### config.mk
export PLATFORM = ihp-sg13g2
export DESIGN_NAME = im_bus_arbiter
export DESIGN_NICKNAME = d
export VERILOG_FILES = /design/src/rtl/im_bus_arbiter.sv
export SDC_FILE = /design/constraint.sdc
export NUM_CORES = 1
export LEC_CHECK = 0
export ABC_CLOCK_PERIOD_IN_PS = 1350
export BUFFER_PORTS_ARGS = -buffer_cell sg13g2_buf_4
export CAP_MARGIN = 20
export CELL_PAD_IN_SITES_DETAIL_PLACEMENT = 1
export CELL_PAD_IN_SITES_GLOBAL_PLACEMENT = 1
export CORE_MARGIN = 20
export CORE_UTILIZATION = 39
export CTS_BUF_LIST = sg13g2_buf_4 sg13g2_buf_8
export DETAILED_ROUTE_END_ITERATION = 10
export GPL_ROUTABILITY_DRIVEN = 0
export MAX_ROUTING_LAYER = Metal4
export PLACE_DENSITY = 0.84
export SETUP_SLACK_MARGIN = 0.02
export SLEW_MARGIN = 0
export SYNTH_ARGS = -nofsm -noshare
export SYNTH_HDL_FRONTEND = slang
export SYNTH_SLANG_ARGS = --single-unit
### constraint.sdc
create_clock -name clk -period 1.35 [get_ports clk]
set_input_delay 0.0675 -clock clk [delete_from_list [all_inputs] [get_ports clk]]
set_output_delay 0.0675 -clock clk [all_outputs]
set_load 0.02 [all_outputs]
### src/rtl/im_bus_arbiter.sv
// Round-robin arbiter that shares one word-wide memory device between
// instruction fetch (m0, read-only) and a data port (m1, read/write).
module im_bus_arbiter #(
  parameter int TIMEOUT = 16,
  parameter int CNT_W   = 5
) (
  input  logic        clk,
  input  logic        reset,
  input  logic        m0_req,
  input  logic [31:0] m0_addr,
  output logic [31:0] m0_rdata,
  output logic        m0_done,
  output logic        m0_err,
  input  logic        m1_req,
  input  logic        m1_we,
  input  logic [3:0]  m1_be,
  input  logic [31:0] m1_addr,
  input  logic [31:0] m1_wdata,
  output logic [31:0] m1_rdata,
  output logic        m1_done,
  output logic        m1_err,
  output logic        mem_ce,
  output logic        mem_we,
  output logic        mem_re,
  output logic [3:0]  mem_be,
  output logic [31:0] mem_addr,
  output logic [31:0] mem_din,
  input  logic [31:0] mem_dout,
  input  logic        mem_ready,
  output logic        busy
);

  typedef enum logic {IDLE, BUSY} state_t;

  localparam logic [CNT_W-1:0] TO_LAST = CNT_W'((TIMEOUT > 0) ? TIMEOUT - 1 : 0);

  state_t      state, state_n;
  logic        last_grant;
  logic        owner;
  logic        lat_we;
  logic [3:0]  lat_be;
  logic [31:0] lat_addr;
  logic [31:0] lat_wdata;
  logic [CNT_W-1:0] cnt;

  logic elig0, elig1;
  logic winner;
  logic start;
  logic fetch_err;
  logic finish_ok;
  logic finish_to;

  // A requester's stale req during its own done cycle must not re-arbitrate.
  assign elig0 = m0_req & ~m0_done;
  assign elig1 = m1_req & ~m1_done;

  always_comb begin
    state_n   = state;
    winner    = 1'b0;
    start     = 1'b0;
    fetch_err = 1'b0;
    finish_ok = 1'b0;
    finish_to = 1'b0;
    case (state)
      IDLE: begin
        if (elig0 || elig1) begin
          winner = (elig0 && elig1) ? ~last_grant : elig1;
          if (!winner && (m0_addr[1:0] != 2'b00)) begin
            fetch_err = 1'b1;
          end else begin
            start   = 1'b1;
            state_n = BUSY;
          end
        end
      end
      BUSY: begin
        if (mem_ready) begin
          finish_ok = 1'b1;
          state_n   = IDLE;
        end else if ((TIMEOUT != 0) && (cnt == TO_LAST)) begin
          finish_to = 1'b1;
          state_n   = IDLE;
        end
      end
      default: state_n = IDLE;
    endcase
  end

  always_ff @(posedge clk) begin
    if (reset) begin
      state      <= IDLE;
      last_grant <= 1'b0;
      owner      <= 1'b0;
      lat_we     <= 1'b0;
      lat_be     <= 4'b0000;
      lat_addr   <= 32'h0;
      lat_wdata  <= 32'h0;
      cnt        <= '0;
      m0_done    <= 1'b0;
      m0_err     <= 1'b0;
      m0_rdata   <= 32'h0;
      m1_done    <= 1'b0;
      m1_err     <= 1'b0;
      m1_rdata   <= 32'h0;
    end else begin
      state    <= state_n;
      m0_done  <= 1'b0;
      m0_err   <= 1'b0;
      m0_rdata <= 32'h0;
      m1_done  <= 1'b0;
      m1_err   <= 1'b0;
      m1_rdata <= 32'h0;

      if (start) begin
        owner      <= winner;
        last_grant <= winner;
        cnt        <= '0;
        if (winner) begin
          lat_we    <= m1_we;
          lat_be    <= m1_be;
          lat_addr  <= m1_addr;
          lat_wdata <= m1_wdata;
        end else begin
          lat_we    <= 1'b0;
          lat_be    <= 4'b1111;
          lat_addr  <= m0_addr;
          lat_wdata <= 32'h0;
        end
      end

      if (fetch_err) begin
        last_grant <= 1'b0;
        m0_done    <= 1'b1;
        m0_err     <= 1'b1;
      end

      if ((state == BUSY) && !mem_ready) begin
        cnt <= cnt + 1'b1;
      end

      // Writes complete with zero read data; aborts report an error with zero data.
      if (finish_ok) begin
        if (owner) begin
          m1_done  <= 1'b1;
          m1_rdata <= lat_we ? 32'h0 : mem_dout;
        end else begin
          m0_done  <= 1'b1;
          m0_rdata <= mem_dout;
        end
      end

      if (finish_to) begin
        if (owner) begin
          m1_done <= 1'b1;
          m1_err  <= 1'b1;
        end else begin
          m0_done <= 1'b1;
          m0_err  <= 1'b1;
        end
      end
    end
  end

  assign busy     = (state == BUSY);
  assign mem_ce   = busy;
  assign mem_we   = busy & lat_we;
  assign mem_re   = busy & ~lat_we;
  assign mem_be   = busy ? lat_be    : 4'b0000;
  assign mem_addr = busy ? lat_addr  : 32'h0;
  assign mem_din  = busy ? lat_wdata : 32'h0;

endmodule

==> results by group, run 1 <==
Die
  – Io pins: between 200 and 300
  – Die Height: 211 um
  – Area of the core: 28400 um2
  – Site Rows: 44
  – Starting Density: 0.403
  – Die Area: roughly 45000 um2
  – Die width: between 200 and 250 um
  – Tap cells: 0

Critical path
  – Crit-path max FO: 8
  – CP arrival: ~1.5 ns
  – Setup crit end kind: flop
  – Required time of the critical path: 1.52 ns
  – CP Class: primary input to flop
  – Setup slack, reg-to-reg: roughly 0.1 ns
  – CP Launch Type: primary input

Cells and area
  – Antenna diodes: 0
  – Design Area, Final: between 15000 and 20000 um2
  – Final nets: around 1300
  – Layout area overhead: 66.4%
  – Share of cells above drive strength 1: 0.305
  – Finished Layout Cells: between 1000 and 1500

Synthesis
  – Yosys warns: 1
  – Flops & latches, synth: 145
  – Library cells used by synthesis: 31
  – Cells after Synth: just over 600
  – Mapped Area: about 11000 um2
  – Sequential fraction of the synthesis area: 0.619
  – Mean Syn Cell Area: 18.6 um2

Flow run
  – Max Cap Viol: 0

STA
  – Tmin final: roughly 1.3 ns
  – Final Hold Viols: 0
  – Slew headroom: 0.808
  – Hold WS: around 0.030 ns
  – Post-route clock period utilization: 0.963
  – Slew @ Worst Pin: around 0.48 ns
  – Worst-case clock skew: between 0.015 and 0.02 ns
  – Setup TNS: 0 ns
  – RSZ-0062 raised after global routing: no
  – Setup violators final: 0
  – Max-fanout violation count: 1
  – Max Freq: around 0.77 GHz
  – Count of pins over their slew limit: 0

Power and ir drop
  – Peak supply drop: 0.0235 V
  – Leakage: roughly 0.63 uW
  – Pwr dens: about 610 nW/um2

CTS
  – CTS tree: done
  – Clock latency on the worst-skew pair: around 0.32 ns
  – CTS Buffer Depth: 3
  – H-Tree Depth: 5
  – Num Clock Sinks: around 150
  – Total CTS buffers: between 40 and 50
  – Reg clk slew, reported paths: ~0.030 ns
  – Root Buffer: buf_8

Routing
  – Final wirelength: 38300 um
  – Vias per inst: 5.01
  – Routed Antenna Nets: 0
  – DRC: 0
  – Drt wl/cell: between 30 and 40 um
  – DRT iter0 DRCs: 260
  – TritonRoute pass-1 iters: 4
  – Vias: 6014

Placed design
  – DP Cell Count: around 1100
  – Input/output buffers: between 200 and 300
  – DP Area: 16600 um2
  – DPL Wire Length: 24700 um

Global routing
  – Vias in the first global route: ~6700
  – Largest net degree at the start of global routing: 17
  – Global route overflow: 0
  – Tot GR Track Use: 0.158
  – Antenna violations before repair: 0
  – First-pass GRT wire length: roughly 56000 um

Run status
  – Status: finished, violations left
  – Failing checks: max-fanout violations

Worst hold path
  – Worst hold path type: primary input to flop
==> flip-flops by register name, indices dropped and copies added (netlist names) <==
register / count
lat_addr: 32
lat_wdata: 32
m0_rdata: 32
m1_rdata: 32
cnt: 5
lat_be: 4
busy: 1
last_grant: 1
lat_we: 1
m0_done: 1
m0_err: 1
m1_done: 1
m1_err: 1
owner: 1
==> cell usage after synthesis <==
master    instances  area [um2]
buf_2            15         136
nor3_2            1        16.3
nor2b_1           6        54.4
buf_16            3         136
tiehi             1        7.26
inv_1            39         212
buf_1            16         116
nand2b_1          1        9.07
dfrbpq_1        145        7100
a22oi_1           1        10.8
nand2_2           1        10.9
nand2_1          40         290
nor2b_2           1        12.7
nand3b_1          4        50.8
o21ai_1          70         635
buf_4             2        29.0
xor2_1            1        14.5
nor4_2            1        21.8
a21oi_2           1        14.5
a21oi_1          12         109
buf_8             4        94.3
nor2_1          109         791
a21o_1            2        25.4
and4_1            1        14.5
nor3_1            5        45.4
mux2_1           30         544
and2_1           96         871
nand4_1           2        21.8
nand3_1           5        45.4
inv_2             2        14.5
or2_1             1        9.07
==> worst paths after layout <==
path | startpoint | end | depth (start not counted)
worst max-delay path | mem_ready | m0_rdata[4]$_SDFF_PP0_ | 6
worst min-delay path | reset | m1_done$_SDFF_PP0_ | 4
worst max register to register | busy$_SDFF_PP0_ | m0_rdata[4]$_SDFF_PP0_ | 4
worst min register to register | lat_addr[1]$_SDFFE_PP0P_ | lat_addr[1]$_SDFFE_PP0P_ | 2
==> cells in the final DEF (no fill, tap or decap) <==
cell type      instances
dlygate4sd3_1         72
tiehi                145
dfrbpq_1             144
nor2b_2                1
nor3_1                 5
a22oi_1                1
nor2_1               106
buf_1                 36
xor2_1                 1
nand4_1                2
nor3_2                 1
and2_1                96
nand2b_1               1
or2_1                  1
buf_8                 53
inv_2                  1
mux2_1                30
nand3_1                5
nand2_2                1
buf_2                 17
and4_1                 1
dfrbpq_2               1
nor2_2                 3
o21ai_1               70
nor4_2                 1
a21oi_1               12
nand3b_1               4
a21oi_2                1
inv_4                  1
inv_1                 54
a21o_1                 2
nor2b_1                6
nand2_1               40
buf_4                285
==> timing repair <==
action                     in CTS  in global routing
setup endpoints to repair      32                 46
hold buffers                   72                  0
hold endpoints to repair      104                  0
setup buffers                   0                  3
gates resized for setup        11                  9
==> power by group <==
group	switching (uW)	internal, uW	total (uW)
Combinational	607	655	1260
Sequential	67.3	6120	6180
Clock	1520	2690	4210
==> cells by family (layout without fill, tap and decap cells) <==
family / after synthesis / count (layout) / share of synthesized area
muxes: 30 / 30 / 0.0475
xor gates and xnor gates: 1 / 1 / 0.00127
DFF: 145 / 145 / 0.619
and+or+nand+nor: 274 / 274 / 0.197
buffers and inverters: 81 / 519 / 0.0644
AOI/OAI and AO/OA: 86 / 86 / 0.0693
other: 1 / 145 / 0.000633
==> per-stage QoR <==
| stage | utilization | worst slack [ns] | total power (uW) |
|---|---|---|---|
| 3_5_place_dp | 0.583 | 0.0389 | 7270 |
| 3_3_place_gp | 0.583 | 0.142 | 7240 |
| 6_report | 0.671 | 0.0500 | 11700 |
| 5_1_grt | 0.671 | 0.0131 | 12000 |
| 4_1_cts | 0.669 | 0.0161 | 11500 |
| 2_1_floorplan | - | 0.233 | 6780 |
==> metal layers <==
layer   global-route usage  vias up  wire length [um]
Metal5                   -        -                 0
Metal4             0.00297        0               704
Metal2               0.317     2842             22600
Metal1                   -     3082                 -
Metal3               0.156       90             14900
==> final cells by class <==
class	count	area, um2
inverter	41	230
fill	1766	9340
clock buffer	49	1160
timing repair buffer	414	5820
sequential	145	7110
clock inverter	15	81.6
tie	145	1050
multi-input combinational	391	3630
==> worst max-delay path, cell delays in order <==
cell and delay (ns):
dlygate4sd3_1 0.37, buf_4 0.11, inv_1 0.08, nor4_2 0.42
buf_2 0.26, and2_1 0.17
No activity file was read; power rests on OpenSTA's default activity.
==> inputs of run 2 (changes only) <==
--- a/config.mk
+++ b/config.mk
@@ -5,6 +5,7 @@
 export SDC_FILE = /design/constraint.sdc
 export NUM_CORES = 1
 export LEC_CHECK = 0
+export ABC_AREA = 1
 export ABC_CLOCK_PERIOD_IN_PS = 1350
 export BUFFER_PORTS_ARGS = -buffer_cell sg13g2_buf_4
 export CAP_MARGIN = 20
==> run 2 against run 1 <==
Effect of this change: the run ends with max-fanout violations, negative setup slack unresolved; non-clock buffer count is 80 higher; synthesized cell count is 17% higher; critical path depth is 4 higher; maximum frequency is 5.9% lower; clock skew is 0.0063 ns lower; cell area is 7.1% higher; setup slack worse by 0.082 ns; wire length is 21% higher; combinational power is 22% higher; critical path type is now flop to flop; critical endpoint is now lat_addr[4]$_SDFFE_PP0P_.
==> results by group, run 2 <==
Placed design
  – DPL Wire Length: 26100 um
  – Worst slack, placed: around 0.1 ns
  – Input/output buffers: 277

Global routing
  – Global route overflow: 0
  – Vias in the first global route: roughly 7700
  – Antenna violations before repair: 0
  – First-pass GRT wire length: about 63000 um
  – Tot GR Track Use: 0.174
  – Largest net degree at the start of global routing: 17

STA
  – Fin worst setup slack: -0.0322 ns
  – Max-fanout violation count: 1
  – Worst-case clock skew: between 0.009 and 0.01 ns
  – Max Freq: around 0.72 GHz
  – RSZ-0062 raised after global routing: yes
  – Count of pins over their slew limit: 0
  – Hold WS: 0.0431 ns
  – Slew headroom: 0.901
  – Slew @ Worst Pin: between 0.2 and 0.25 ns
  – Post-route clock period utilization: 1.02
  – Setup violators final: 1
  – Final Hold Viols: 0
  – Tmin final: between 1 and 1.5 ns

Critical path
  – R2R Path Start: m0_done$_SDFF_PP0_
  – Crit path to: lat_addr[4]$_SDFFE_PP0P_
  – Critical path origin: m0_done$_SDFF_PP0_
  – Crit-path max FO: 8
  – CP Class: flop to flop
  – Required time of the critical path: about 1.5 ns
  – CP arrival: between 1.5 and 2 ns
  – Reg2reg path depth: 10
  – FF-to-FF End: lat_addr[4]$_SDFFE_PP0P_
  – Setup crit end kind: flop
  – CP Launch Type: flop
  – Setup slack, reg-to-reg: -0.03 ns

Cells and area
  – Multi-input logic area: ~3400 um2
  – Share of cells above drive strength 1: 0.274
  – FILL cells: 1892
  – Util after Layout: 0.691
  – Most frequent cells in the layout: buf_4, tiehi, dfrbpq_1
  – Final nets: between 1500 and 2000
  – Antenna diodes: 0
  – Commonest non-fill, non-tap cell in the layout: buf_4
  – Layout area overhead: 73.1%
  – Sequential cell area: 7110 um2

Synthesis
  – Mapped Area: 11800 um2
  – Library cells used by synthesis: 21
  – Commonest cells post-synth: dfrbpq_1, nand2_1, inv_1
  – Sequential fraction of the synthesis area: 0.602
  – Yosys warns: 1
  – Ys flop type: dfrbpq_1
  – Mean Syn Cell Area: about 16 um2
  – Synth area leaders: dfrbpq_1, nand2_1, nor2_1
  – Cell taking the most area after synthesis: dfrbpq_1
  – Flops & latches, synth: 145
  – Cells after Synth: roughly 720
  – Count leader, synth: dfrbpq_1
  – Top-area cell type share of the netlist area: 0.602

Routing
  – Vias: ~7300
  – DRT iter0 DRCs: roughly 500
  – Top Metal Used: Metal4
  – Vias per inst: approximately 5.3
  – Wire length on Metal2: 25400 um
  – Drt wl/cell: 33.6 um
  – Routed Antenna Nets: 0
  – DRC: 0
  – TritonRoute pass-1 iters: 5
  – Final wirelength: roughly 46000 um
  – WL Metal3: between 15000 and 20000 um
  – DR WL Metal4: 2760 um

CTS
  – CTS tree: done
  – CTS Buffer Depth: 3
  – Reg clk slew, reported paths: around 0.030 ns
  – Total CTS buffers: 49
  – H-Tree Depth: 5
  – Clock latency on the worst-skew pair: ~0.31 ns
  – Num Clock Sinks: about 150
  – Root Buffer: buf_8

Die
  – Tap cells: 0
  – Die Area: ~46000 um2
  – Die Height: approximately 210 um
  – Io pins: 278
  – Site Rows: 45
  – Area of the core: between 20000 and 30000 um2
  – Starting Density: 0.399
  – Die width: roughly 210 um

Run status
  – Failing checks: max-fanout violations, negative setup slack
  – Status: finished, violations left

Flow run
  – Max Cap Viol: 0

Power and ir drop
  – Pwr dens: roughly 600 nW/um2
  – Leakage: 0.602 uW
  – Design Power: approximately 12000 uW
  – Peak supply drop: just over 0.009 V

Worst hold path
  – Worst hold path type: primary input to flop
[run 2: repair_timing]
| item | in CTS | in global routing |
|---|---|---|
| gates resized for setup | 7 | 29 |
| hold buffers | 132 | 0 |
| endpoints found under the hold margin | 135 | 0 |
| setup endpoints to repair | 52 | 104 |
| setup buffers | 0 | 17 |
| pin swaps | 0 | 4 |
[run 2: power breakdown]
group	internal [uW]	switching [uW]	total, uW
logic	766	774	1540
registers	6110	101	6210
clock network	2690	1570	4260
[run 2: cell type report]
type                    instances  share of cell area
clock buffers                  49              0.0566
clock inverters                15             0.00400
inverters                     116              0.0314
multi-input cells             414               0.167
flip-flops and latches        145               0.348
tie cells                     145              0.0515
repair buffers                494               0.342
[run 2: critical path, stage by stage (launching register included)]
cell,delay [ns]
dfrbpq_1,0.22
inv_1,0.09
nand3_1,0.08
nand2_2,0.09
nand2_2,0.06
nand2_2,0.13
buf_4,0.14
buf_2,0.10
nand2b_1,0.07
nand2_1,0.09
a21oi_1,0.15
[run 2: how the worst min path moves through the flow]
stage / startpoint / slack, ns / endpoint / depth (start not counted)
CTS: mem_ready / 0.04 / busy$_SDFF_PP0_ / 4
global route: mem_ready / 0.05 / busy$_SDFF_PP0_ / 4
detailed placement: reset / 0.22 / busy$_SDFF_PP0_ / 2
global placement: reset / 0.23 / busy$_SDFF_PP0_ / 2
finish: mem_ready / 0.04 / cnt[3]$_SDFFE_PP0P_ / 4
floorplan: mem_dout[29] / 0.16 / m0_rdata[29]$_SDFF_PP0_ / 2
[run 2: through the flow]
stage          TNS (ns)  instance area [um2]  instances
2_1_floorplan         0                12900        868
3_3_place_gp          0                16800       1165
3_5_place_dp          0                16800       1165
4_1_cts               0                20200       1361
5_1_grt          -0.218                20400       1378
6_report        -0.0322                20400       1378
[run 2: kinds of logic (layout without fill, tap and decap cells)]
logic type             after synthesis  after routing  share of synthesized area
and+or+nand+nor                    293            293                      0.188
DFF                                145            145                      0.602
other                                1            145                   0.000615
AOI/OAI and AO/OA                  121            121                     0.0983
buffers and inverters              164            674                      0.111
[run 2: metal layers]
layer / GRT usage / vias to the layer above
Metal5: - / -
Metal4: 0.00633 / 0
Metal3: 0.177 / 284
Metal2: 0.340 / 3572
Metal1: - / 3490
